Note: the PDK is modified. The flow below ran on IHP SG13G2 with a modified .lib file, in which the cells' delays, pin capacitances and power were randomly rescaled. The results are therefore not those of the original IHP SG13G2. The other PDK files (.lef, .gds, wire RC) are unchanged.

## config.mk

```make
export PLATFORM = ihp-sg13g2
export DESIGN_NAME = clock_divider_prog
export DESIGN_NICKNAME = d
export VERILOG_FILES = /design/src/rtl/clock_divider_prog.sv
export SDC_FILE = /design/constraint.sdc
export NUM_CORES = 1
export LEC_CHECK = 0
export ABC_AREA = 1
export BUFFER_PORTS_ARGS = -buffer_cell sg13g2_buf_2
export CORE_MARGIN = 17
export CORE_UTILIZATION = 40
export CTS_BUF_LIST = sg13g2_buf_16
export CTS_CLUSTER_SIZE = 6
export DETAILED_ROUTE_END_ITERATION = 10
export HOLD_SLACK_MARGIN = 0.02
export LIB_FILES = /design/modified/sg13g2_stdcell_typ_1p20V_25C.lib
export PLACE_DENSITY = 0.55
export RECOVER_POWER = 100
export SKIP_LAST_GASP = 1
export SLEW_MARGIN = 25
export SYNTH_ARGS = -nofsm -noshare
export SYNTH_HDL_FRONTEND = slang
export SYNTH_SLANG_ARGS = --single-unit
export TNS_END_PERCENT = 20
```

## constraint.sdc

```tcl
create_clock -name clk -period 2.7 [get_ports clk]
set_clock_uncertainty 0.15 [all_clocks]
set_input_delay 0.81 -clock clk [delete_from_list [all_inputs] [get_ports clk]]
set_output_delay 0.81 -clock clk [all_outputs]
set_load 0.005 [all_outputs]
```

## src/rtl/clock_divider_prog.sv

```systemverilog
// Runtime-programmable multi-channel clock divider with glitch-free divisor updates at period boundaries.
// Optional global phase realign via sync_in when CLKDIV_SYNC_EN is defined.
module clock_divider_prog #(
  parameter int NUM_CH      = 4,
  parameter int DIV_W       = 16,
  parameter int DEFAULT_DIV = 2,
  parameter int CH_W        = (NUM_CH > 1) ? $clog2(NUM_CH) : 1
) (
  input  logic              clk,
  input  logic              rst,
  input  logic              wr_en,
  input  logic [CH_W-1:0]   wr_ch,
  input  logic [DIV_W-1:0]  wr_div,
  input  logic              sync_in,
  output logic [NUM_CH-1:0] clk_out,
  output logic [NUM_CH-1:0] tick,
  output logic [NUM_CH-1:0] pending
);

  localparam logic [DIV_W-1:0] ONE      = DIV_W'(1);
  localparam logic [DIV_W-1:0] RST_DIV  = DIV_W'(DEFAULT_DIV);

  // Number of low cycles in a period: ceil(n/2), computed without overflow at n = 2^DIV_W-1.
  function automatic logic [DIV_W-1:0] low_len(input logic [DIV_W-1:0] n);
    logic [DIV_W:0] s;
    s = {1'b0, n} + (DIV_W+1)'(1);
    return s[DIV_W:1];
  endfunction

  logic sync_hit;
`ifdef CLKDIV_SYNC_EN
  assign sync_hit = sync_in;
`else
  logic sync_unused;
  assign sync_unused = sync_in;
  assign sync_hit    = 1'b0;
`endif

  for (genvar i = 0; i < NUM_CH; i++) begin : g_ch
    logic [DIV_W-1:0] div_q, div_d;
    logic [DIV_W-1:0] cnt_q, cnt_d;
    logic [DIV_W-1:0] pdiv_q, pdiv_d;
    logic             pend_q, pend_d;
    logic             clk_q, clk_d;
    logic             tick_q, tick_d;
    logic             wr_sel;
    logic             last;

    // Out-of-range channel numbers match no channel and are dropped here.
    assign wr_sel = wr_en && (wr_ch == CH_W'(i));
    // A halted channel (div 0) sits on a boundary every cycle so a pending divisor applies at once.
    assign last   = (div_q == '0) || (cnt_q == div_q - ONE);

    always_comb begin
      div_d  = div_q;
      cnt_d  = cnt_q;
      pdiv_d = pdiv_q;
      pend_d = pend_q;
      if (sync_hit) begin
        cnt_d = '0;
        if (pend_q) begin
          div_d  = pdiv_q;
          pend_d = 1'b0;
        end
      end else if (last) begin
        cnt_d = '0;
        if (pend_q) begin
          div_d  = pdiv_q;
          pend_d = 1'b0;
        end
      end else begin
        cnt_d = cnt_q + ONE;
      end
      // A write landing on a boundary becomes the next pending value, after the old one applies.
      if (wr_sel) begin
        pdiv_d = wr_div;
        pend_d = 1'b1;
      end
      clk_d  = !sync_hit && (div_d != '0) && (cnt_d >= low_len(div_d));
      tick_d = !sync_hit && (div_d != '0) && (cnt_d == div_d - ONE);
    end

    always_ff @(posedge clk) begin
      if (rst) begin
        div_q  <= RST_DIV;
        cnt_q  <= '0;
        pend_q <= 1'b0;
        clk_q  <= 1'b0;
        tick_q <= 1'b0;
      end else begin
        div_q  <= div_d;
        cnt_q  <= cnt_d;
        pend_q <= pend_d;
        clk_q  <= clk_d;
        tick_q <= tick_d;
      end
    end

    // Pending divisor is only meaningful while pend_q is set, so it needs no reset.
    always_ff @(posedge clk) begin
      pdiv_q <= pdiv_d;
    end

    assign clk_out[i] = clk_q;
    assign tick[i]    = tick_q;
    assign pending[i] = pend_q;
  end

endmodule

```

## ihp-sg13g2_excerpts/config.mk

```make
# From ihp-sg13g2/config.mk (excerpt)
# The design's config.mk overrides what is set with ?=.
export DONT_USE_CELLS += \
sg13g2_lgcp_1 \
sg13g2_sighold \
sg13g2_slgcp_1 \
sg13g2_dfrbp_2
export MIN_ROUTING_LAYER    ?= Metal2
export MAX_ROUTING_LAYER    ?= Metal5
```

## ihp-sg13g2_excerpts/tech.lef

```lef
# From ihp-sg13g2/lef/sg13g2_tech.lef (excerpt)
LAYER Metal2
  TYPE ROUTING ;
  DIRECTION VERTICAL ;
  PITCH 0.48 ;
  WIDTH 0.20 ;
END Metal2
LAYER Metal3
  TYPE ROUTING ;
  DIRECTION HORIZONTAL ;
  PITCH 0.42 ;
  WIDTH 0.20 ;
END Metal3
LAYER Metal4
  TYPE ROUTING ;
  DIRECTION VERTICAL ;
  PITCH 0.48 ;
  WIDTH 0.20 ;
END Metal4
LAYER Metal5
  TYPE ROUTING ;
  DIRECTION HORIZONTAL ;
  PITCH 0.42 ;
  WIDTH 0.20 ;
END Metal5
# From ihp-sg13g2/lef/sg13g2_stdcell.lef (excerpt)
SITE CoreSite
  CLASS CORE ;
  SIZE 0.48 BY 3.78 ;
END CoreSite
```

## ihp-sg13g2_excerpts/setRC.tcl

```tcl
# From ihp-sg13g2/setRC.tcl (excerpt)
# Resistance in kohm and capacitance in pF, per um of wire. Final timing uses extracted values instead.
set_layer_rc -layer Metal2 -resistance 2.53519E-03 -capacitance 1.69121E-04
set_layer_rc -layer Metal3 -resistance 1.54329E-03 -capacitance 1.82832E-04
set_layer_rc -layer Metal4 -resistance 6.31424E-04 -capacitance 1.66454E-04
set_layer_rc -layer Metal5 -resistance 6.84051E-04 -capacitance 8.57431E-05
set_wire_rc -signal -resistance 2.07259E-03 -capacitance 1.73072E-04
set_wire_rc -clock -resistance 2.48603E-03 -capacitance 1.44812E-04
```

## ihp-sg13g2_excerpts/modified/cells.lib

```liberty
/* modified .lib: these are not the original PDK's values */
/* An excerpt, not the whole library; the values are the modified ones that the flow read. Cells:
   for some kinds of gate, the type with the most total area after synthesis of the first run. It
   also covers part of the worst setup path after layout of the first run. Some of that path's arcs
   have their delay table, with only the index points near the path's slews and loads. Of an arc's
   conditions, only those that set its delay on the path are kept. The other tables are samples, cut
   to their first index points. Other cells, attributes and tables are omitted. */
/* /design/modified/sg13g2_stdcell_typ_1p20V_25C.lib (modified) */
library (sg13g2_stdcell_typ_1p20V_25C) {
  delay_model : table_lookup;
  capacitive_load_unit (1,pf);
  leakage_power_unit : "1pW";
  time_unit : "1ns";
  voltage_unit : "1V";
  input_threshold_pct_fall : 50;
  input_threshold_pct_rise : 50;
  nom_voltage : 1.2;
  output_threshold_pct_fall : 50;
  output_threshold_pct_rise : 50;
  slew_lower_threshold_pct_fall : 20;
  slew_lower_threshold_pct_rise : 20;
  slew_upper_threshold_pct_fall : 80;
  slew_upper_threshold_pct_rise : 80;
  power_lut_template (POWER_7x7ds1) {
    variable_1 : input_transition_time;
    variable_2 : total_output_net_capacitance;
  }
  lu_table_template (TIMING_DELAY_7x7ds1) {
    variable_1 : input_net_transition;
    variable_2 : total_output_net_capacitance;
  }
  power_lut_template (passive_POWER_7x1ds1) {
    variable_1 : input_transition_time;
  }
  cell (sg13g2_a21oi_1) {
    area : 9.072;
    cell_leakage_power : 73.2653;
    pin (Y) {
      direction : "output";
      function : "!((A1*A2)+B1)";
      timing () {
        related_pin : "A1";
        timing_sense : negative_unate;
        timing_type : combinational;
        cell_rise (TIMING_DELAY_7x7ds1) {
          index_1 ("0.0186, 0.0966, 0.174");
          index_2 ("0.001, 0.0234, 0.039");
          values ( \
            "0.041281, 0.157259, 0.236488", \
            "0.0639301, 0.185823, 0.265425", \
            "0.0763282, 0.209838, 0.290453" \
          );
        }
      }
    }
    pin (A1) {
      direction : "input";
      capacitance : 0.00394824;
    }
    pin (A2) {
      direction : "input";
      capacitance : 0.00399483;
    }
    pin (B1) {
      direction : "input";
      capacitance : 0.00377056;
    }
  }
  cell (sg13g2_and3_1) {
    area : 12.7008;
    cell_leakage_power : 68.9311;
    pin (X) {
      direction : "output";
      function : "(A*B*C)";
    }
    pin (A) {
      direction : "input";
      capacitance : 0.00352465;
    }
    pin (B) {
      direction : "input";
      capacitance : 0.00349503;
    }
    pin (C) {
      direction : "input";
      capacitance : 0.00350625;
    }
  }
  cell (sg13g2_and3_2) {
    area : 12.7008;
    pin (X) {
      direction : "output";
      function : "(A*B*C)";
      timing () {
        related_pin : "C";
        timing_sense : positive_unate;
        timing_type : combinational;
        cell_rise (TIMING_DELAY_7x7ds1) {
          index_1 ("0.0186, 0.0966");
          index_2 ("0.001, 0.0468");
          values ( \
            "0.0850075, 0.145466", \
            "0.105422, 0.16607" \
          );
        }
      }
    }
    pin (A) {
      direction : "input";
      capacitance : 0.0035507;
    }
    pin (B) {
      direction : "input";
      capacitance : 0.0035083;
    }
    pin (C) {
      direction : "input";
      capacitance : 0.0035137;
    }
  }
  cell (sg13g2_buf_1) {
    area : 7.2576;
    cell_leakage_power : 41.9205;
    pin (X) {
      direction : "output";
      function : "A";
      timing () {
        related_pin : "A";
        timing_sense : positive_unate;
        timing_type : combinational;
        cell_rise (TIMING_DELAY_7x7ds1) {
          index_1 ("0.0186, 0.0966");
          index_2 ("0.001, 0.0234, 0.039");
          values ( \
            "0.0457248, 0.10609, 0.14618", \
            "0.0763364, 0.13729, 0.177445" \
          );
        }
      }
    }
    pin (A) {
      direction : "input";
      capacitance : 0.00210495;
    }
  }
  cell (sg13g2_dfrbpq_1) {
    area : 48.9888;
    cell_leakage_power : 296.099;
    pin (Q) {
      direction : "output";
      function : "IQ";
      timing () {
        related_pin : "CLK";
        timing_sense : non_unate;
        timing_type : rising_edge;
        cell_fall (TIMING_DELAY_7x7ds1) {
          index_1 ("0.0186, 0.0966");
          index_2 ("0.001, 0.0234, 0.039");
          values ( \
            "0.123428, 0.167294, 0.194985", \
            "0.153515, 0.197482, 0.225282" \
          );
        }
      }
    }
    pin (CLK) {
      direction : "input";
      capacitance : 0.00351749;
      internal_power () {
        rise_power (passive_POWER_7x1ds1) {
          index_1 ("0.0186, 0.0966, 0.174");
          values ( \
            "0.010384, 0.0100209, 0.0100457" \
          );
        }
      }
    }
    pin (D) {
      direction : "input";
      capacitance : 0.00180292;
    }
    pin (RESET_B) {
      direction : "input";
      capacitance : 0.00646006;
    }
    ff (IQ,IQN) {
      clear : "RESET_B'";
      clocked_on : "CLK";
      next_state : "D";
    }
  }
  cell (sg13g2_inv_1) {
    area : 5.4432;
    cell_leakage_power : 42.2121;
    pin (Y) {
      direction : "output";
      function : "!(A)";
    }
    pin (A) {
      direction : "input";
      capacitance : 0.0029248;
    }
  }
  cell (sg13g2_inv_2) {
    area : 7.2576;
    pin (Y) {
      direction : "output";
      function : "!(A)";
      timing () {
        related_pin : "A";
        timing_sense : negative_unate;
        timing_type : combinational;
        cell_rise (TIMING_DELAY_7x7ds1) {
          index_1 ("0.0186, 0.0966, 0.174, 0.3294");
          index_2 ("0.001, 0.0468, 0.078");
          values ( \
            "0.0125173, 0.0590115, 0.0892843", \
            "0.0235644, 0.0887012, 0.120188", \
            "0.0289286, 0.112073, 0.147339", \
            "0.035332, 0.148461, 0.192889" \
          );
        }
      }
    }
    pin (A) {
      direction : "input";
      capacitance : 0.00578838;
    }
  }
  cell (sg13g2_nand2_1) {
    area : 7.2576;
    cell_leakage_power : 51.1847;
    pin (Y) {
      direction : "output";
      function : "!(A*B)";
      internal_power () {
        related_pin : "B";
        rise_power (POWER_7x7ds1) {
          index_1 ("0.0186, 0.0966, 0.174");
          index_2 ("0.001, 0.0234, 0.039");
          values ( \
            "0.00159206, 0.00171248, 0.00169234", \
            "0.00146756, 0.00160138, 0.00160562", \
            "0.00156251, 0.00155105, 0.00158133" \
          );
        }
      }
    }
    pin (A) {
      direction : "input";
      capacitance : 0.00337654;
    }
    pin (B) {
      direction : "input";
      capacitance : 0.0034844;
    }
  }
  cell (sg13g2_nand2_2) {
    area : 10.8864;
    pin (Y) {
      direction : "output";
      function : "!(A*B)";
      timing () {
        related_pin : "A";
        timing_sense : negative_unate;
        timing_type : combinational;
        cell_fall (TIMING_DELAY_7x7ds1) {
          index_1 ("0.0186, 0.0966, 0.174");
          index_2 ("0.001, 0.0468, 0.078");
          values ( \
            "0.0241503, 0.111784, 0.169637", \
            "0.0423379, 0.1478, 0.206356", \
            "0.0525997, 0.179083, 0.241232" \
          );
        }
      }
    }
    pin (A) {
      direction : "input";
      capacitance : 0.0065422;
    }
    pin (B) {
      direction : "input";
      capacitance : 0.00668436;
    }
  }
  cell (sg13g2_nand2b_1) {
    area : 9.072;
    pin (Y) {
      direction : "output";
      function : "!(!A_N*B)";
      timing () {
        related_pin : "A_N";
        timing_sense : positive_unate;
        timing_type : combinational;
        cell_fall (TIMING_DELAY_7x7ds1) {
          index_1 ("0.0186, 0.0966");
          index_2 ("0.001, 0.0234");
          values ( \
            "0.0545058, 0.138057", \
            "0.0825265, 0.166594" \
          );
        }
      }
    }
    pin (A_N) {
      direction : "input";
      capacitance : 0.00262335;
    }
    pin (B) {
      direction : "input";
      capacitance : 0.00353968;
    }
  }
  cell (sg13g2_nand4_1) {
    area : 10.8864;
    pin (Y) {
      direction : "output";
      function : "!(A*B*C*D)";
      timing () {
        related_pin : "A";
        timing_sense : negative_unate;
        timing_type : combinational;
        cell_fall (TIMING_DELAY_7x7ds1) {
          index_1 ("0.0186, 0.0966");
          index_2 ("0.001, 0.0234, 0.039");
          values ( \
            "0.0497137, 0.205503, 0.312082", \
            "0.0724569, 0.234466, 0.341445" \
          );
        }
      }
    }
    pin (A) {
      direction : "input";
      capacitance : 0.00335911;
    }
    pin (B) {
      direction : "input";
      capacitance : 0.0035221;
    }
    pin (C) {
      direction : "input";
      capacitance : 0.00354401;
    }
    pin (D) {
      direction : "input";
      capacitance : 0.00350923;
    }
  }
  cell (sg13g2_nor2_1) {
    area : 7.2576;
    cell_leakage_power : 34.8279;
    pin (Y) {
      direction : "output";
      function : "!(A+B)";
      timing () {
        related_pin : "A";
        timing_sense : negative_unate;
        timing_type : combinational;
        cell_rise (TIMING_DELAY_7x7ds1) {
          index_1 ("0.0186, 0.0966, 0.174");
          index_2 ("0.001, 0.0234, 0.039");
          values ( \
            "0.049079, 0.202313, 0.307354", \
            "0.0767644, 0.238727, 0.344122", \
            "0.0918076, 0.270499, 0.377238" \
          );
        }
      }
    }
    pin (A) {
      direction : "input";
      capacitance : 0.0040137;
    }
    pin (B) {
      direction : "input";
      capacitance : 0.00385316;
    }
  }
  cell (sg13g2_o21ai_1) {
    area : 9.072;
    cell_leakage_power : 59.5208;
    pin (Y) {
      direction : "output";
      function : "!((A1+A2)*B1)";
      timing () {
        related_pin : "A1";
        timing_sense : negative_unate;
        timing_type : combinational;
        cell_rise (TIMING_DELAY_7x7ds1) {
          index_1 ("0.0186, 0.0966");
          index_2 ("0.001, 0.0234, 0.039");
          values ( \
            "0.0554784, 0.18561, 0.274717", \
            "0.0791391, 0.212507, 0.301848" \
          );
        }
      }
    }
    pin (A1) {
      direction : "input";
      capacitance : 0.00364127;
    }
    pin (A2) {
      direction : "input";
      capacitance : 0.00360785;
    }
    pin (B1) {
      direction : "input";
      capacitance : 0.0034664;
    }
  }
  cell (sg13g2_or2_1) {
    area : 9.072;
    cell_leakage_power : 47.1069;
    pin (X) {
      direction : "output";
      function : "(A+B)";
      timing () {
        related_pin : "A";
        timing_sense : positive_unate;
        timing_type : combinational;
        cell_rise (TIMING_DELAY_7x7ds1) {
          index_1 ("0.0186, 0.0966");
          index_2 ("0.001, 0.0234, 0.039");
          values ( \
            "0.0394567, 0.0856387, 0.116042", \
            "0.0654713, 0.11202, 0.14246" \
          );
        }
      }
    }
    pin (A) {
      direction : "input";
      capacitance : 0.00249344;
    }
    pin (B) {
      direction : "input";
      capacitance : 0.00232009;
    }
  }
  cell (sg13g2_tiehi) {
    area : 7.2576;
    cell_leakage_power : 25.5491;
    pin (L_HI) {
      direction : "output";
      function : "1";
    }
  }
  cell (sg13g2_xnor2_1) {
    area : 14.5152;
    cell_leakage_power : 93.4882;
    pin (Y) {
      direction : "output";
      function : "!(A^B)";
      timing () {
        related_pin : "B";
        timing_sense : positive_unate;
        timing_type : combinational;
        when : "A";
        cell_rise (TIMING_DELAY_7x7ds1) {
          index_1 ("0.0186, 0.0966");
          index_2 ("0.001, 0.0234");
          values ( \
            "0.0496925, 0.0984741", \
            "0.0732416, 0.123123" \
          );
        }
      }
      timing () {
        related_pin : "B";
        timing_sense : non_unate;
        timing_type : combinational;
        cell_rise (TIMING_DELAY_7x7ds1) {
          index_1 ("0.0186, 0.0966");
          index_2 ("0.001, 0.0234");
          values ( \
            "0.0344122, 0.131553", \
            "0.0550705, 0.157843" \
          );
        }
      }
      internal_power () {
        related_pin : "B";
        rise_power (POWER_7x7ds1) {
          index_1 ("0.0186, 0.0966");
          index_2 ("0.001, 0.0234");
          values ( \
            "0.00628418, 0.00625806", \
            "0.0060178, 0.00614234" \
          );
        }
      }
    }
    pin (A) {
      direction : "input";
      capacitance : 0.00573423;
    }
    pin (B) {
      direction : "input";
      capacitance : 0.00519008;
    }
  }
}
```

(results with the modified .lib)
Yosys cells after proc, flatten, opt, wreduce, memory -nomap -nowiden. Cells that the tools add are included.

Logic and storage cells: 104. Register bits after elaboration: 204. Output and inout bits: 12. Bits of input ports: 22.

Eq/ne operators: 11. Add/subtract/negate cells: 16. Multiplexer cells: 20. Magnitude comparators: 4. Reduce and logical (&&, ||, !) cells: 29.

Operator list (count): 16-bit 2-to-1 mux (12); 16-bit equality test (8); 16-bit by 1-bit subtractor with 16-bit output, second input constant (8); 16-bit by 1-bit adder with 17-bit output, second input constant (4); 16-bit by 1-bit adder with 16-bit output, second input constant (4); 16-bit >= comparator (4); 16-bit logical NOT (4); 16-bit nonzero test (4); 1-bit logical AND (12); 1-bit 2-to-1 mux (8); 2-bit nonzero test (4); 2-bit equality test, second input constant (2); 1-bit logical OR (4); 2-bit by 1-bit equality test with 1-bit output, second input constant (1); 2-bit logical NOT (1).

Depth between registers and ports, before layout. Gate-level depths: netlist of the first run.

Word-level depth: 7. Mapped depth: 42.

Worst setup path before layout of the first run. Ideal clock, no wire load.

Path kind: flip-flop to flip-flop. Start point: register g_ch[2].div_q[0]. End point: register g_ch[2].tick_q. Setup time: 0.092 ns. Arrival: 2.735 ns. Cell stages (with the launch flop): 37. Setup slack: -0.278 ns. Required time: 2.458 ns. Clock period less this slack: 2.978 ns. Cells stage by stage: dfrbpq_1 -> inv_4 -> nand3_1 -> nor3_2 -> nand3_1 -> nor2_2 -> nand2_2 -> inv_4 -> nand3_1 -> inv_2 -> nand2_2 -> o21ai_1 -> xor2_1 -> nand2_1 -> or3_1 -> nand2_2 -> buf_8 -> nand2_2 -> buf_8 -> nand2_2 -> nand2_2 -> inv_4 -> nand3_1 -> nor2_2 -> nand3_1 -> nand2b_2 -> inv_2 -> nand3_1 -> inv_2 -> nand2_2 -> inv_4 -> nand4_1 -> inv_2 -> nand3_1 -> xnor2_1 -> xnor2_1 -> and3_1.

Word-level cells in the longest chain between the ends: 7.

RTL lines: from (decl) (RTL line 40) `logic [DIV_W-1:0] div_q, div_d;`; from (signal assigned) (RTL line 91) `div_q <= div_d;`; 16-bit by 1-bit subtractor with 16-bit output (RTL line 52) `assign last = (div_q == '0) || (cnt_q == div_q - ONE);`; 16-bit equality test (RTL line 52); 1-bit logical OR (RTL line 52); 16-bit 2-to-1 mux (RTL line 65) `end else if (last) begin`; 16-bit by 1-bit subtractor with 16-bit output (RTL line 80) `tick_d = !sync_hit && (div_d != '0) && (cnt_d == div_d - ONE);`; 16-bit equality test (RTL line 80); 1-bit logical AND (*) (RTL line 80); to (signal assigned) (RTL line 95) `tick_q <= tick_d;`; to (decl) (RTL line 45) `logic tick_q, tick_d;`.

Mark *: on every way between the ends. The rest lies on a longest branch, timed or not. A chain may end at the register's enable or synchronous reset.

Worst setup path after layout of the first run.
Start point: register g_ch[0].div_q[2]. End point: register g_ch[0].tick_q.

Word-level cells in the longest chain between the ends: 7.

RTL lines (RTL line): from (decl) (40); from (signal assigned) (91); 16-bit by 1-bit subtractor with 16-bit output (52); 16-bit equality test (52); 1-bit logical OR (52); 16-bit 2-to-1 mux (65); 16-bit by 1-bit subtractor with 16-bit output (80); 16-bit equality test (80); 1-bit logical AND (*) (80); to (signal assigned) (95); to (decl) (45).

Marks and branches as above.

The excerpt's cells in the synthesized netlist of the first run.
Cells by type: dfrbpq_1 (count 204, area of all instances 9993.7 um^2); xnor2_1 (count 294, area of all instances 4267.5 um^2); nand2_1 (count 397, area of all instances 2881.3 um^2); inv_1 (count 396, area of all instances 2155.5 um^2); nor2_1 (count 136, area of all instances 987.0 um^2); o21ai_1 (count 106, area of all instances 961.6 um^2); buf_1 (count 98, area of all instances 711.2 um^2); nand2b_1 (count 52, area of all instances 471.7 um^2); and3_1 (count 34, area of all instances 431.8 um^2); a21oi_1 (count 42, area of all instances 381.0 um^2); nand2_2 (count 35, area of all instances 381.0 um^2); nand4_1 (count 26, area of all instances 283.0 um^2); inv_2 (count 23, area of all instances 166.9 um^2); or2_1 (count 10, area of all instances 90.7 um^2); and3_2 (count 2, area of all instances 25.4 um^2); tiehi (count 1, area of all instances 7.3 um^2); other types (19) (count 262, area of all instances 2744.7 um^2); total (count 2118, area of all instances 26941.6 um^2).

Cell delays on the worst setup path of the routed design of the first run. Extracted parasitics: loads include the wires, and delays are computed at the effective capacitance, not at the whole load.

Path kind: flip-flop to flip-flop. Launch clock arrival: 0.2310 ns.

Arc by arc: dfrbpq_1 (pins CLK->Q, edge in and out rise->fall, wire delay to the input 0.0000 ns, input slew 0.0205 ns, fanout 2, load capacitance 0.0088 pF, arc delay 0.1394 ns); inv_1 (pins A->Y, edge in and out fall->rise, wire delay to the input 0.0001 ns, input slew 0.0286 ns, fanout 2, load capacitance 0.0090 pF, arc delay 0.0329 ns); and3_2 (pins C->X, edge in and out rise->rise, wire delay to the input 0.0001 ns, input slew 0.0312 ns, fanout 2, load capacitance 0.0100 pF, arc delay 0.1002 ns); nand4_1 (pins A->Y, edge in and out rise->fall, wire delay to the input 0.0001 ns, input slew 0.0313 ns, fanout 2, load capacitance 0.0068 pF, arc delay 0.0941 ns); inv_1 (pins A->Y, edge in and out fall->rise, wire delay to the input 0.0000 ns, input slew 0.0954 ns, fanout 1, load capacitance 0.0041 pF, arc delay 0.0362 ns); nand4_1 (pins A->Y, edge in and out rise->fall, wire delay to the input 0.0000 ns, input slew 0.0276 ns, fanout 2, load capacitance 0.0122 pF, arc delay 0.1306 ns); inv_2 (pins A->Y, edge in and out fall->rise, wire delay to the input 0.0001 ns, input slew 0.1428 ns, fanout 4, load capacitance 0.0182 pF, arc delay 0.0551 ns); nand4_1 (pins A->Y, edge in and out rise->fall, wire delay to the input 0.0002 ns, input slew 0.0448 ns, fanout 2, load capacitance 0.0099 pF, arc delay 0.1199 ns); inv_1 (pins A->Y, edge in and out fall->rise, wire delay to the input 0.0001 ns, input slew 0.1247 ns, fanout 2, load capacitance 0.0093 pF, arc delay 0.0553 ns); nand2_1 (pins A->Y, edge in and out rise->fall, wire delay to the input 0.0001 ns, input slew 0.0441 ns, fanout 1, load capacitance 0.0065 pF, arc delay 0.0540 ns); xnor2_1 (pins B->Y, edge in and out fall->rise, wire delay to the input 0.0000 ns, input slew 0.0463 ns, fanout 1, load capacitance 0.0066 pF, arc delay 0.0664 ns); xnor2_1 (pins B->Y, edge in and out rise->rise, wire delay to the input 0.0000 ns, input slew 0.0619 ns, fanout 1, load capacitance 0.0058 pF, arc delay 0.0734 ns); [14 not listed]; nand2b_1 (pins A_N->Y, edge in and out fall->fall, wire delay to the input 0.0001 ns, input slew 0.0821 ns, fanout 2, load capacitance 0.0125 pF, arc delay 0.1205 ns); inv_2 (pins A->Y, edge in and out fall->rise, wire delay to the input 0.0002 ns, input slew 0.0746 ns, fanout 2, load capacitance 0.0081 pF, arc delay 0.0297 ns); nand3_1 (pins A->Y, edge in and out rise->fall, wire delay to the input 0.0001 ns, input slew 0.0232 ns, fanout 2, load capacitance 0.0096 pF, arc delay 0.0852 ns); inv_1 (pins A->Y, edge in and out fall->rise, wire delay to the input 0.0002 ns, input slew 0.0907 ns, fanout 1, load capacitance 0.0076 pF, arc delay 0.0446 ns); nand2_2 (pins A->Y, edge in and out rise->fall, wire delay to the input 0.0001 ns, input slew 0.0354 ns, fanout 2, load capacitance 0.0094 pF, arc delay 0.0449 ns); inv_2 (pins A->Y, edge in and out fall->rise, wire delay to the input 0.0001 ns, input slew 0.0368 ns, fanout 2, load capacitance 0.0088 pF, arc delay 0.0237 ns); nand3_1 (pins A->Y, edge in and out rise->fall, wire delay to the input 0.0001 ns, input slew 0.0193 ns, fanout 2, load capacitance 0.0120 pF, arc delay 0.0967 ns); inv_1 (pins A->Y, edge in and out fall->rise, wire delay to the input 0.0001 ns, input slew 0.1052 ns, fanout 2, load capacitance 0.0074 pF, arc delay 0.0466 ns); nand2_1 (pins A->Y, edge in and out rise->fall, wire delay to the input 0.0000 ns, input slew 0.0364 ns, fanout 1, load capacitance 0.0075 pF, arc delay 0.0556 ns); xnor2_1 (pins B->Y, edge in and out fall->rise, wire delay to the input 0.0001 ns, input slew 0.0546 ns, fanout 1, load capacitance 0.0070 pF, arc delay 0.0708 ns); xnor2_1 (pins B->Y, edge in and out rise->rise, wire delay to the input 0.0001 ns, input slew 0.0802 ns, fanout 1, load capacitance 0.0051 pF, arc delay 0.0773 ns); and3_1 (pins B->X, edge in and out rise->rise, wire delay to the input 0.0001 ns, input slew 0.0575 ns, fanout 1, load capacitance 0.0027 pF, arc delay 0.0818 ns).

Arrival: 2.9787 ns. Required time: 2.6951 ns. Setup slack: -0.2836 ns.

(results with the modified .lib)
==> results, run 1 <==
- The register-to-register setup slack is -0.28 ns.
- The multiplexer share of the synthesized area is 0%.
- The number of global-route vias before repair is 13,588.
- Entering global routing, the biggest net connects 9 pins.
- The routed wire length is 48.3 mm.
- The fraction of layout cells with a size suffix above 1 is 7.23%.
- For this run, the number of standard cells in the final layout without fillers is 2,752.
- The kind of start point of the critical path is a register.
- STA puts the critical path data arrival time at 2.98 ns.
- In this run the static leakage power is 1000 nW.
- The number of cells on the worst hold path is 2.
- From left edge to right edge, the die measures 294 µm.
- The vias per cell is 4.73.
- Data on the critical path is required at its endpoint by 2.70 ns.
- Adding up every negative setup slack in the final design gives -1.88 ns.
- The average cell area after synthesis is 12.7 µm².
- Buffers placed on the I/O ports in this run total 32.
- The number of search-and-repair iterations in the first detailed-routing pass is 4.
- In the detailed route, the total length drawn on Metal4 is 822 µm.
- The endpoint identified for the worst register-to-register timing path is g_ch[0].tick_q$_SDFF_PP0_.
- The actual slew at the worst max-slew pin is 0.348 ns.
- The die covers 0.0862 mm².
- The headroom to the max-slew limit is 86.1%.
- The effective utilization at floorplan is 40.4%.
- In this run the number of H-tree levels came out at 3.
- The number of max-cap violations is 0.
- The root buffer cell chosen for the clock tree is sg13g2_buf_16.
- In the layout the commonest cells are sg13g2_buf_1 (439), sg13g2_inv_1 (396), sg13g2_nand2_1 (395), sg13g2_xnor2_1 (294).
- The startpoint-to-endpoint class of the critical path is reg -> reg.
- The number of buffers on the longest clock path is 3.
- Static timing analysis puts the maximum clock frequency at 335 MHz.
- Leaving out fill and tap cells, the most frequent cell in the layout is sg13g2_buf_1.
- The global routing stage identified its most utilized layer as Metal2.
- The initial antenna violation count is 0.
- Along the worst path, the maximum fanout reaches 6.
- The final HPWL from detailed placement is 39.5 mm.
- The total power per unit cell area is 324 mW/mm².
- The residual DRC count is 0.
- In this run the worst setup path begins at g_ch[0].div_q[2]$_SDFF_PP0_.
- The fraction of the mapped netlist area in compound gates is 6.57%.
- The number of buffer and inverter stages on the critical path is 12.
- The number of cells on the worst reg-to-reg path is 37.
- In this run the count of I/O pins placed on the die edge is 34.
- The max-slew violation total from the final report is 0.
- The number of synthesized register bits is 204.
- The clock tree from TritonCTS is built.
- Clock-pin slew was measured on the worst setup and hold paths at 0.02 ns.
- Setup repair after global routing could not meet its margin everywhere.
- The gate count after technology mapping is 2,118.
- The post-route cell area is 0.0335 mm².
- The setup slack of the critical path after layout is -0.284 ns.
- Global routing used 0% of the available Metal4 tracks.
- The first-pass GRT wire length is 79.1 mm.
- The weighted congestion at the end of routability-driven global placement is 0.442.
- The synthesized netlist occupies a cell area of 0.0269 mm².
- Once placement finished, the instance area stood at 0.0311 mm².
- For this run, the number of Yosys warnings is 1.
- Measured on the finished design, the core utilization comes to 50.3%.
- Fill cells in the final layout number 4,101.
- The worst setup slack before clock tree synthesis is -0.342 ns.
- The routed layout has 13,009 vias.
- The final reports fail on negative setup slack.
- The number of antenna diodes in the final layout is 0.
- The element type at the critical path end is a register.
- The detailed router finished its first iteration with 415 violations.
- The path with the worst hold slack has its endpoint at g_ch[0].pdiv_q[7]$_DFFE_PP_.
- The global routing usage summed across all routing layers is 7.52%.
- The number of different library cells in the post-synthesis netlist is 35.
- The post-layout minimum cycle time is 2.98 ns.
- The run finished, with violations left.
- The cell row count is 68.
- The min-delay analysis places its worst path in the category reg -> reg.
- From synthesis to final layout, the design area changed by 24.4%.
- Once detail routing completed, the nets flagged for antenna violations numbered 0.
- The sink count of the clock tree is 204.
- IR analysis of the VDD net gives a maximum drop of 14,600 µV.
- The tightest hold path in the finished design has a slack of 0.0851 ns.
- Power comes to 10.8 mW.
- In this run the most critical hold path is launched from g_ch[0].pdiv_q[7]$_DFFE_PP_.
- The total area inside the core boundary comes to 0.0666 mm².
- During tapcell insertion the tool placed 0 well taps.
- The stage delay of the slowest cell on the critical path is 0.15 ns.
- For this run, global-route usage on Metal2 was measured as 17.9%.
- The clock reaches the later pin of the worst-skew pair after 0.24 ns.
- TritonCTS created 43 clock buffers.
- The number of endpoints with negative hold slack in the final report is 0.
- Sequential cells were found to cover 37.1% of the synthesized design area.
- The startpoint of the worst-slack reg-to-reg timing path is g_ch[0].div_q[2]$_SDFF_PP0_.
- Dividing the final minimum period by the clock period gives 111%.
- The routed wire length on Metal3 is 21.6 mm.
- In this design, the largest share of critical-path delay is due to simple AND/OR/NAND/NOR gates.
- The die height is 294 µm.
- After detailed routing, the average wire length per cell comes to 17.5 µm.
- The largest family of logic cells by synthesized area is simple AND/OR/NAND/NOR gates.
- On the critical path, the stage with the largest delay is an instance of sg13g2_o21ai_1.
- The global-route track usage on Metal3 is 12.6%.
- The post-synthesis xor/xnor area fraction is 16.2%.
- The simple logic cell fraction of the synthesized area is 27.3%.
- Setup violations remaining at the end of the flow were counted as 8.
- The leftover overflow at the end of global routing is 0.
- The hold-fix buffer count after cts is 0.
- The length of routed wiring on Metal2 is 25.8 mm.
- The number of instances in the placed design is 2,678.
- The max-fanout violation count came to 0.
- At the end of the flow, the number of nets in the layout was 2,770.
## final cells by class
class | count | area [µm²] | share of cell area, %
multi-input cells | 1368 | 13500 | 40.4
flip-flops and latches | 204 | 9990 | 29.8
repair buffers | 501 | 3890 | 11.6
inverters | 426 | 2400 | 7.16
clock buffers | 49 | 2220 | 6.63
tie cells | 204 | 1480 | 4.42
## tightest hold or removal path, delay by kind of cell (launching register included)
family	cells	cell delay (ns)
flip-flops	1	0.14
AO/OA/AOI/OAI	1	0.03
AND/OR/NAND/NOR	1	0.03
## synth_stat cells
master | count | area (µm²)
sg13g2_a21o_1 | 20 | 254
sg13g2_a21oi_1 | 42 | 381
sg13g2_a21oi_2 | 3 | 43.5
sg13g2_a22oi_1 | 12 | 130
sg13g2_and2_1 | 11 | 99.8
sg13g2_and3_1 | 34 | 432
sg13g2_and3_2 | 2 | 25.4
sg13g2_and4_1 | 3 | 43.5
sg13g2_buf_1 | 98 | 711
sg13g2_buf_2 | 11 | 99.8
sg13g2_buf_4 | 1 | 14.5
sg13g2_buf_8 | 9 | 212
sg13g2_dfrbpq_1 | 204 | 9990
sg13g2_inv_1 | 396 | 2160
sg13g2_inv_2 | 23 | 167
sg13g2_inv_4 | 7 | 76.2
sg13g2_nand2_1 | 397 | 2880
sg13g2_nand2_2 | 35 | 381
sg13g2_nand2b_1 | 52 | 472
sg13g2_nand2b_2 | 1 | 14.5
sg13g2_nand3_1 | 142 | 1290
sg13g2_nand3b_1 | 3 | 38.1
sg13g2_nand4_1 | 26 | 283
sg13g2_nor2_1 | 136 | 987
sg13g2_nor2_2 | 11 | 120
sg13g2_nor3_1 | 17 | 154
sg13g2_nor3_2 | 1 | 16.3
sg13g2_nor4_1 | 1 | 10.9
sg13g2_o21ai_1 | 106 | 962
sg13g2_or2_1 | 10 | 90.7
sg13g2_or3_1 | 1 | 12.7
sg13g2_or4_1 | 1 | 14.5
sg13g2_tiehi | 1 | 7.26
sg13g2_xnor2_1 | 294 | 4270
sg13g2_xor2_1 | 7 | 102
## power breakdown
group | total, mW | switching, mW | internal (mW)
Combinational | 3.34 | 2.11 | 1.23
Clock | 3.08 | 1.15 | 1.92
Sequential | 4.42 | 0.135 | 4.29
Total | 10.8 | 3.40 | 7.44
## metal layers
layer,vias to the layer above,share of wire (%)
Metal5,-,0
Metal4,0,1.7
Metal3,98,45
Metal2,5309,54
Metal1,7602,-
## flip-flops by register name, summed over array words and instances, names as in the netlist
name         count
g_ch.clk_q       4
g_ch.cnt_q      64
g_ch.div_q      64
g_ch.pdiv_q     64
g_ch.pend_q      4
g_ch.tick_q      4
## cells by family (layout without fill, tap and decap cells)
group | Yosys count | count (layout)
compound gates | 183 | 183
simple gates | 884 | 884
flops | 204 | 204
buf+inv | 545 | 976
other cells | 1 | 204
xor+xnor | 301 | 301
## repair_timing
action                                  in CTS  in global routing
endpoints found under the setup margin       8                 12
resized for setup                            7                  4
cloned                                       0                  0
pin swaps                                    9                 12
setup buffers                               15                 10
## worst max path at each step
stage                                end  slack (ns)  cells after the start
6_report       g_ch[0].tick_q$_SDFF_PP0_       -0.28                     37
5_1_grt        g_ch[3].tick_q$_SDFF_PP0_       -0.57                     39
4_1_cts         g_ch[0].clk_q$_SDFF_PP0_       -0.30                     30
3_5_place_dp   g_ch[0].tick_q$_SDFF_PP0_       -0.34                     26
3_3_place_gp   g_ch[0].tick_q$_SDFF_PP0_       -0.33                     26
2_1_floorplan  g_ch[2].tick_q$_SDFF_PP0_       -0.28                     36
Power figures use the tool's default switching activity.
==> inputs of run 2 (changes only) <==
--- a/config.mk
+++ b/config.mk
@@ -8,13 +8,13 @@
 export ABC_AREA = 1
 export BUFFER_PORTS_ARGS = -buffer_cell sg13g2_buf_2
 export CORE_MARGIN = 17
-export CORE_UTILIZATION = 40
+export CORE_UTILIZATION = 45
 export CTS_BUF_LIST = sg13g2_buf_16
 export CTS_CLUSTER_SIZE = 6
 export DETAILED_ROUTE_END_ITERATION = 10
 export HOLD_SLACK_MARGIN = 0.02
 export LIB_FILES = /design/modified/sg13g2_stdcell_typ_1p20V_25C.lib
-export PLACE_DENSITY = 0.55
+export PLACE_DENSITY = 0.61
 export RECOVER_POWER = 100
 export SKIP_LAST_GASP = 1
 export SLEW_MARGIN = 25
(results with the modified .lib)
==> run 2 against run 1 <==
  * The flow still finishes with violations (negative setup slack)
  * Die area down 9.9%
  * Global-route usage increased by 0.94 points
  * Clock power hardly changed
  * Core utilization grew 6.5 points
  * Largest cell class unchanged
  * Highest routed layer unchanged
==> results, run 2 (same netlist as run 1, synthesis figures left out) <==
- Outcome: finished, violations left (unchanged).
- Violations in the final reports: negative setup slack (unchanged).
- The required arrival time at the worst endpoint is 2.69 ns (was 2.70 ns).
- The count of nets after finishing came to 2,765 (was 2,770).
- Most used cells in the layout excluding fill and tap cells: sg13g2_buf_1 (435), sg13g2_nand2_1 (391), sg13g2_inv_1 (387), sg13g2_xnor2_1 (294), sg13g2_tiehi (204) (was sg13g2_buf_1 (439), sg13g2_inv_1 (396), sg13g2_nand2_1 (395), sg13g2_xnor2_1 (294)).
- The I/O pin count is 34 (unchanged).
- The total die area is 0.0777 mm² (was 0.0862 mm²).
- The insertion delay of the later-clocked pin in the worst-skew pair is 0.23 ns (was 0.24 ns).
- The pin count of the biggest net entering global routing is 9 (unchanged).
- The global routing usage summed across all routing layers came to 8.46% (was 7.52%).
- The number of buffers added by the clock tree synthesis step came to 43 (unchanged).
- The final worst-path cycle share is 116% (was 111%).
- The maximum fanout encountered on the critical timing path is 7 (was 6).
- The final total negative setup slack came to -2.84 ns (was -1.88 ns).
- The number of global-route vias before repair is 13,581 (was 13,588).
- The residual DRC count is 0 (unchanged).
- The number of search-and-repair iterations in the first detailed-routing pass is 4 (unchanged).
- The worst setup slack before clock tree synthesis is -0.370 ns (was -0.342 ns).
- The number of antenna repair diodes is 0 (unchanged).
- The clock tree from TritonCTS is built (unchanged).
- The buffer type at the clock tree root is sg13g2_buf_16 (unchanged).
- The leftover overflow at the end of global routing was 0 (unchanged).
- The commonest non-fill, non-tap cell in the layout is sg13g2_buf_1 (unchanged).
- The core box area came to 0.0591 mm² (was 0.0666 mm²).
- The sink count of the clock tree is 204 (unchanged).
- The minimum hold slack is 0.0831 ns (was 0.0851 ns).
- The number of well taps is 0 (unchanged).
- The number of max-cap violations is 0 (unchanged).
- The effective utilization at floorplan is 45.6% (was 40.4%).
- The cell row count is 64 (was 68).
- The count of vias placed by the detailed router came to 13,339 (was 13,009).
- The final HPWL from detailed placement is 39.7 mm (was 39.5 mm).
- The length of routed wiring on Metal2 is 27.6 mm (was 25.8 mm).
- The post-layout minimum cycle time was 3.12 ns (was 2.98 ns).
- The routed wire length per instance is 18.2 µm (was 17.5 µm).
- The routed wire length on Metal3 is 21.4 mm (was 21.6 mm).
- The fraction of layout cells with a size suffix above 1 was 7.79% (was 7.23%).
- The max-slew violation total from the final report is 0 (unchanged).
- The count of fill cells added during filler insertion is 3,436 (was 4,101).
- The number of endpoints with negative hold slack in the final report is 0 (unchanged).
- The number of buffers on the longest clock path is 3 (unchanged).
- The synthesis-to-layout area growth came to 24.6% (was 24.4%).
- The total power per unit cell area was 326 mW/mm² (was 324 mW/mm²).
- The element type at the critical path end is a register (unchanged).
- The violation count after the first detailed-route iteration is 522 (was 415).
- The horizontal die dimension is 279 µm (was 294 µm).
- The setup slack of the critical path after layout is -0.421 ns (was -0.284 ns).
- The data arrival time at the worst-slack endpoint is 3.11 ns (was 2.98 ns).
- The path class of the lowest-slack min-delay path is reg -> reg (unchanged).
- The first-pass GRT wire length came to 80.1 mm (was 79.1 mm).
- The achievable frequency was 320 MHz (was 335 MHz).
- The vias per cell was 4.86 (was 4.73).
- The count of port buffers added during placement is 32 (unchanged).
- The die height is 279 µm (was 294 µm).
- The reported leakage power is 804 nW (was 1000 nW).
- The initial antenna violation count is 0 (unchanged).
- The startpoint-to-endpoint class of the critical path is reg -> reg (unchanged).
- The headroom to the max-slew limit is 87.7% (was 86.1%).
- The library cell contributing the largest single delay on the critical path is sg13g2_nor3_2 (was sg13g2_o21ai_1).
- The final setup violation count is 8 (unchanged).
- The clock transition time at the flip-flop clock pins of the worst setup and hold paths is 0.02 ns (about the same).
- The routed wire length was 49.9 mm (was 48.3 mm).
- Biggest regs: g_ch.cnt_q (64), g_ch.div_q (64), g_ch.pdiv_q (64) (unchanged).
- The max-fanout violation count was 0 (unchanged).
- The detailed-routed wire length on Metal4 came to 862 µm (was 822 µm).
- The cell that appears most often on the critical path is sg13g2_nand2_2.
- The peak supply drop was 14,300 µV (was 14,600 µV).
- The stage delay of the slowest cell on the critical path came to 0.15 ns (about the same).
- The final antenna-violating net count is 0 (unchanged).
- The weighted congestion at the end of routability-driven global placement came to 0.444 (was 0.442).
- The actual slew at the worst max-slew pin is 0.308 ns (was 0.348 ns).
- The kind of start point of the critical path is a register (unchanged).
- RSZ-0062 raised after global routing: yes (unchanged).
- The total power consumption of the routed design is 11.0 mW (was 10.8 mW).
- The number of H-tree levels came to 3 (unchanged).
-- run 2: cell count changes in the layout (fill, tap and decap cells not counted), sizes merged --
cell | before | now
buf | 550 | 545
-- run 2: layout make-up --
class	count	area (µm²)	area share [%]
multi-input combinational	1368	13600	40.4
sequential	204	10000	29.8
timing repair buffer	496	3880	11.6
inverter	426	2420	7.21
clock buffer	49	2220	6.62
tie	204	1480	4.41
-- run 2: stage by stage --
step | util (%) | instance area (µm²) | cells
detailed placement | 52.3 | 30900 | 2655
global route | 56.8 | 33600 | 2747
finish | 56.8 | 33600 | 2747
floorplan | - | 28400 | 2321
global placement | 52.3 | 30900 | 2655
CTS | 56.2 | 33200 | 2713
-- run 2: critical path: cells and delay by family (launching register included) --
| kind | cells | cell delay, ns |
|---|---|---|
| DFF | 1 | 0.14 |
| buffers and inverters | 10 | 0.37 |
| AOI/OAI and AO/OA | 1 | 0.10 |
| xor gates and xnor gates | 3 | 0.28 |
| and+or+nand+nor | 22 | 1.99 |
-- run 2: timing repair --
item                       in CTS  in global routing
setup endpoints to repair       8                 18
setup buffers                   9                 35
resized for setup               7                 43
pin swaps                      14                 54
gates cloned                    0                  0
hold buffers                    0                  0
-- run 2: report_power, final --
part	total [mW]	switching (mW)	internal, mW
sequential	4.42	0.136	4.29
combinational	3.45	2.20	1.26
clock	3.08	1.15	1.92
total	11.0	3.49	7.47
-- run 2: routing by layer --
layer   part of all wire, %  GRT usage [%]  vias up
Metal1                    -              -     7586
Metal2                   55           21.0     5622
Metal3                   43           13.5      131
Metal4                  1.7              0        0
Metal5                    0              0        -
-- run 2: path summary, 6_finish.rpt --
kind                                                  start  slack (ns)                          end  cells after the start
worst max-delay path            g_ch[2].div_q[2]$_SDFF_PP0_       -0.42    g_ch[2].tick_q$_SDFF_PP0_                     36
worst min-delay path            g_ch[0].pdiv_q[7]$_DFFE_PP_        0.08  g_ch[0].pdiv_q[7]$_DFFE_PP_                      2
worst max register to register  g_ch[2].div_q[2]$_SDFF_PP0_       -0.42    g_ch[2].tick_q$_SDFF_PP0_                     36
worst min register to register  g_ch[0].pdiv_q[7]$_DFFE_PP_        0.08  g_ch[0].pdiv_q[7]$_DFFE_PP_                      2
==> inputs of run 3 (changes only) <==
==> constraint.sdc (replaced) <==
create_clock -name clk -period 2.8 [get_ports clk]
set_clock_uncertainty 0.15 [all_clocks]
set_input_delay 0.84 -clock clk [delete_from_list [all_inputs] [get_ports clk]]
set_output_delay 0.84 -clock clk [all_outputs]
set_load 0.005 [all_outputs]
(results with the modified .lib)
==> run 3 against run 2 <==
  * The run still ends with negative setup slack unresolved
  * Fmax grew 2.9%
  * Cell count decreased by 2.3%
  * Sequential share of layout area grew 0.45 points
  * Clock-buffer cell count unchanged
  * Critical path depth grew 2
  * Sequential power shrank 3%
  * Global-route usage about the same
  * Clock power fell by 4%
==> results, run 3 (same netlist as run 1, synthesis figures left out) <==
- The path class of the lowest-slack min-delay path was reg -> reg (unchanged).
- RSZ-0062 raised after global routing: yes (unchanged).
- The design internal power is 7.14 mW (was 7.47 mW).
- The final HPWL from detailed placement came to 39.0 mm (was 39.7 mm).
- The effective utilization at floorplan is 45.6% (unchanged).
- The required arrival time at the worst endpoint was 2.79 ns (was 2.69 ns).
- Outcome: finished, violations left (unchanged).
- The register-to-register setup slack was -0.23 ns (was -0.42 ns).
- The first-pass GRT wire length was 79.4 mm (was 80.1 mm).
- The die height is 279 µm (unchanged).
- The number of well taps is 0 (unchanged).
- The sink count of the clock tree was 204 (unchanged).
- The end of the worst register-to-register path is g_ch[0].tick_q$_SDFF_PP0_ (was g_ch[2].tick_q$_SDFF_PP0_).
- The horizontal die dimension is 279 µm (unchanged).
- The final antenna-violating net count is 0 (unchanged).
- Biggest regs: g_ch.cnt_q (64), g_ch.div_q (64), g_ch.pdiv_q (64) (unchanged).
- The data arrival time at the worst-slack endpoint is 3.02 ns (was 3.11 ns).
- The clock tree from TritonCTS is built (unchanged).
- The kind of start point of the critical path is a register (unchanged).
- The max-slew violation total from the final report is 0 (unchanged).
- The number of antenna repair diodes is 0 (unchanged).
- The initial antenna violation count is 0 (unchanged).
- The synthesis-to-layout area growth came to 22.7% (was 24.6%).
- The clock transition time at the flip-flop clock pins of the worst setup and hold paths is 0.02 ns (about the same).
- The number of H-tree levels is 3 (unchanged).
- The source of the worst hold timing path was g_ch[0].pdiv_q[9]$_DFFE_PP_ (was g_ch[0].pdiv_q[7]$_DFFE_PP_).
- The count of vias placed by the detailed router is 13,210 (was 13,339).
- The max-fanout violation count was 0 (unchanged).
- The pin count of the biggest net entering global routing is 9 (unchanged).
- The vias per cell is 4.92 (was 4.86).
- Most used cells in the layout excluding fill and tap cells: sg13g2_nand2_1 (390), sg13g2_inv_1 (388), sg13g2_buf_1 (379), sg13g2_xnor2_1 (294), sg13g2_tiehi (204) (was sg13g2_buf_1 (435), sg13g2_nand2_1 (391), sg13g2_inv_1 (387), sg13g2_xnor2_1 (294), sg13g2_tiehi (204)).
- The library cell contributing the largest single delay on the critical path is sg13g2_dfrbpq_2 (was sg13g2_nor3_2).
- The weighted congestion at the end of routability-driven global placement is 0.444 (unchanged).
- The global routing usage summed across all routing layers is 8.41% (was 8.46%).
- The final worst-path cycle share was 108% (was 116%).
- The maximum fanout encountered on the critical timing path came to 6 (was 7).
- The cell row count is 64 (unchanged).
- The I/O pin count is 34 (unchanged).
- The number of endpoints with negative hold slack in the final report is 0 (unchanged).
- The commonest non-fill, non-tap cell in the layout is sg13g2_nand2_1 (was sg13g2_buf_1).
- The number of cells on the worst reg-to-reg path is 38 (was 36).
- The worst setup slack before clock tree synthesis came to -0.317 ns (was -0.370 ns).
- The total die area is 0.0777 mm² (unchanged).
- The final setup violation count came to 8 (unchanged).
- The number of search-and-repair iterations in the first detailed-routing pass is 4 (unchanged).
- The number of global-route vias before repair is 13,417 (was 13,581).
- The fraction of layout cells with a size suffix above 1 was 7.94% (was 7.79%).
- The setup slack of the critical path after layout is -0.234 ns (was -0.421 ns).
- The headroom to the max-slew limit came to 88.7% (was 87.7%).
- The number of cells on the worst hold path is 2 (unchanged).
- The end point of the most critical hold path was g_ch[0].pdiv_q[9]$_DFFE_PP_ (was g_ch[0].pdiv_q[7]$_DFFE_PP_).
- The leftover overflow at the end of global routing was 0 (unchanged).
- The core box area is 0.0591 mm² (unchanged).
- The count of fill cells added during filler insertion is 3,463 (was 3,436).
- The stage delay of the slowest cell on the critical path was 0.15 ns (about the same).
- The routed wire length per instance was 18.2 µm (about the same).
- The number of buffers added by the clock tree synthesis step is 43 (unchanged).
- The combinational power share came to 30.9% (was 31.5%).
- The startpoint-to-endpoint class of the critical path is reg -> reg (unchanged).
- The peak supply drop is 4820 µV (was 14,300 µV).
- The startpoint of the worst-slack reg-to-reg timing path is g_ch[0].div_q[2]$_SDFF_PP0_ (was g_ch[2].div_q[2]$_SDFF_PP0_).
- The total power consumption of the routed design is 10.5 mW (was 11.0 mW).
- The achievable frequency is 330 MHz (was 320 MHz).
- The routed wire length is 48.9 mm (was 49.9 mm).
- The buffer type at the clock tree root was sg13g2_buf_16 (unchanged).
- The combined flip-flop and latch cell area is 0.0100 mm² (about the same).
- The number of buffers on the longest clock path is 3 (unchanged).
- The hold-fix buffer count after cts is 0 (unchanged).
- The violation count after the first detailed-route iteration came to 484 (was 522).
- The total power per unit cell area was 317 mW/mm² (was 326 mW/mm²).
- The element type at the critical path end was a register (unchanged).
- The clock network fraction of total power was 28.4% (was 28.1%).
- The post-layout minimum cycle time is 3.03 ns (was 3.12 ns).
- The count of nets after finishing is 2,702 (was 2,765).
- The residual DRC count is 0 (unchanged).
- Violations in the final reports: negative setup slack (unchanged).
- The number of max-cap violations is 0 (unchanged).
- The insertion delay of the later-clocked pin in the worst-skew pair is 0.24 ns (was 0.23 ns).
- The net switching fraction of the power is 31.9% (was 31.8%).
- The portion of total power attributed to sequential cells came to 40.7% (was 40.4%).
- The footprint of the multi-input gates was 0.0136 mm² (about the same).
- The reported leakage power is 814 nW (was 804 nW).
- The reported net switching power is 3.34 mW (was 3.49 mW).
- The actual slew at the worst max-slew pin came to 0.283 ns (was 0.308 ns).
- The count of port buffers added during placement is 32 (unchanged).
run 3: cell type report:
class,count,share of cell area (%)
Multi-Input combinational cell,1368,41.1
Sequential cell,204,30.2
Timing Repair Buffer,433,10.2
Inverter,426,7.31
Clock buffer,49,6.72
Tie cell,204,4.48
run 3: per-stage QoR:
stage	cells	TNS (ns)	utilization (%)	cell area (µm²)	hold WS, ns
floorplan	2321	-0.550	-	28400	0.0674
global placement	2605	-1.60	51.6	30500	0.0779
detailed placement	2605	-1.81	51.6	30500	0.0802
CTS	2663	-1.77	55.6	32800	0.0857
global route	2684	-4.01	55.9	33100	0.0938
finish	2684	-1.49	55.9	33100	0.0813
run 3: routing by layer:
layer	wire, µm	GRT usage [%]	part of all wire (%)	vias to the layer above
Metal3	20900	13.3	43	138
Metal4	785	0	1.6	0
Metal5	0	0	0	-
Metal1	-	-	-	7474
Metal2	27300	21.1	56	5598
run 3: worst max-delay path by stage:
| stage | start | endpoint | slack [ns] | cells past startpoint |
|---|---|---|---|---|
| after global placement | g_ch[0].div_q[2]$_SDFF_PP0_ | g_ch[0].clk_q$_SDFF_PP0_ | -0.29 | 34 |
| after CTS | g_ch[0].div_q[1]$_SDFF_PP1_ | g_ch[0].clk_q$_SDFF_PP0_ | -0.25 | 31 |
| after global routing | g_ch[1].div_q[1]$_SDFF_PP1_ | g_ch[1].tick_q$_SDFF_PP0_ | -0.53 | 35 |
| final | g_ch[0].div_q[2]$_SDFF_PP0_ | g_ch[0].tick_q$_SDFF_PP0_ | -0.23 | 38 |
| after detailed placement | g_ch[1].div_q[2]$_SDFF_PP0_ | g_ch[1].tick_q$_SDFF_PP0_ | -0.32 | 27 |
| after floorplan | g_ch[2].div_q[0]$_SDFF_PP0_ | g_ch[2].tick_q$_SDFF_PP0_ | -0.18 | 36 |
run 3: worst max-delay path, delay by kind of cell, from the launching register on:
kind	cells	cell delay, ns
compound gates	1	0.14
buf+inv	13	0.65
xor+xnor	4	0.26
simple gates	20	1.59
flops	1	0.15
run 3: power groups by stage:
stage	clock, mW	sequential, mW	combinational [mW]
2_1_floorplan	0	4.24	2.34
3_5_place_dp	0	4.30	3.16
4_1_cts	3.02	4.27	3.22
3_3_place_gp	0	4.29	3.11
5_1_grt	3.14	4.29	3.67
6_report	2.97	4.27	3.24
run 3: repair_timing:
item,4_1_cts,5_1_grt
pin swaps,13,27
resized for setup,8,30
setup buffers,9,21
endpoints found under the setup margin,8,9
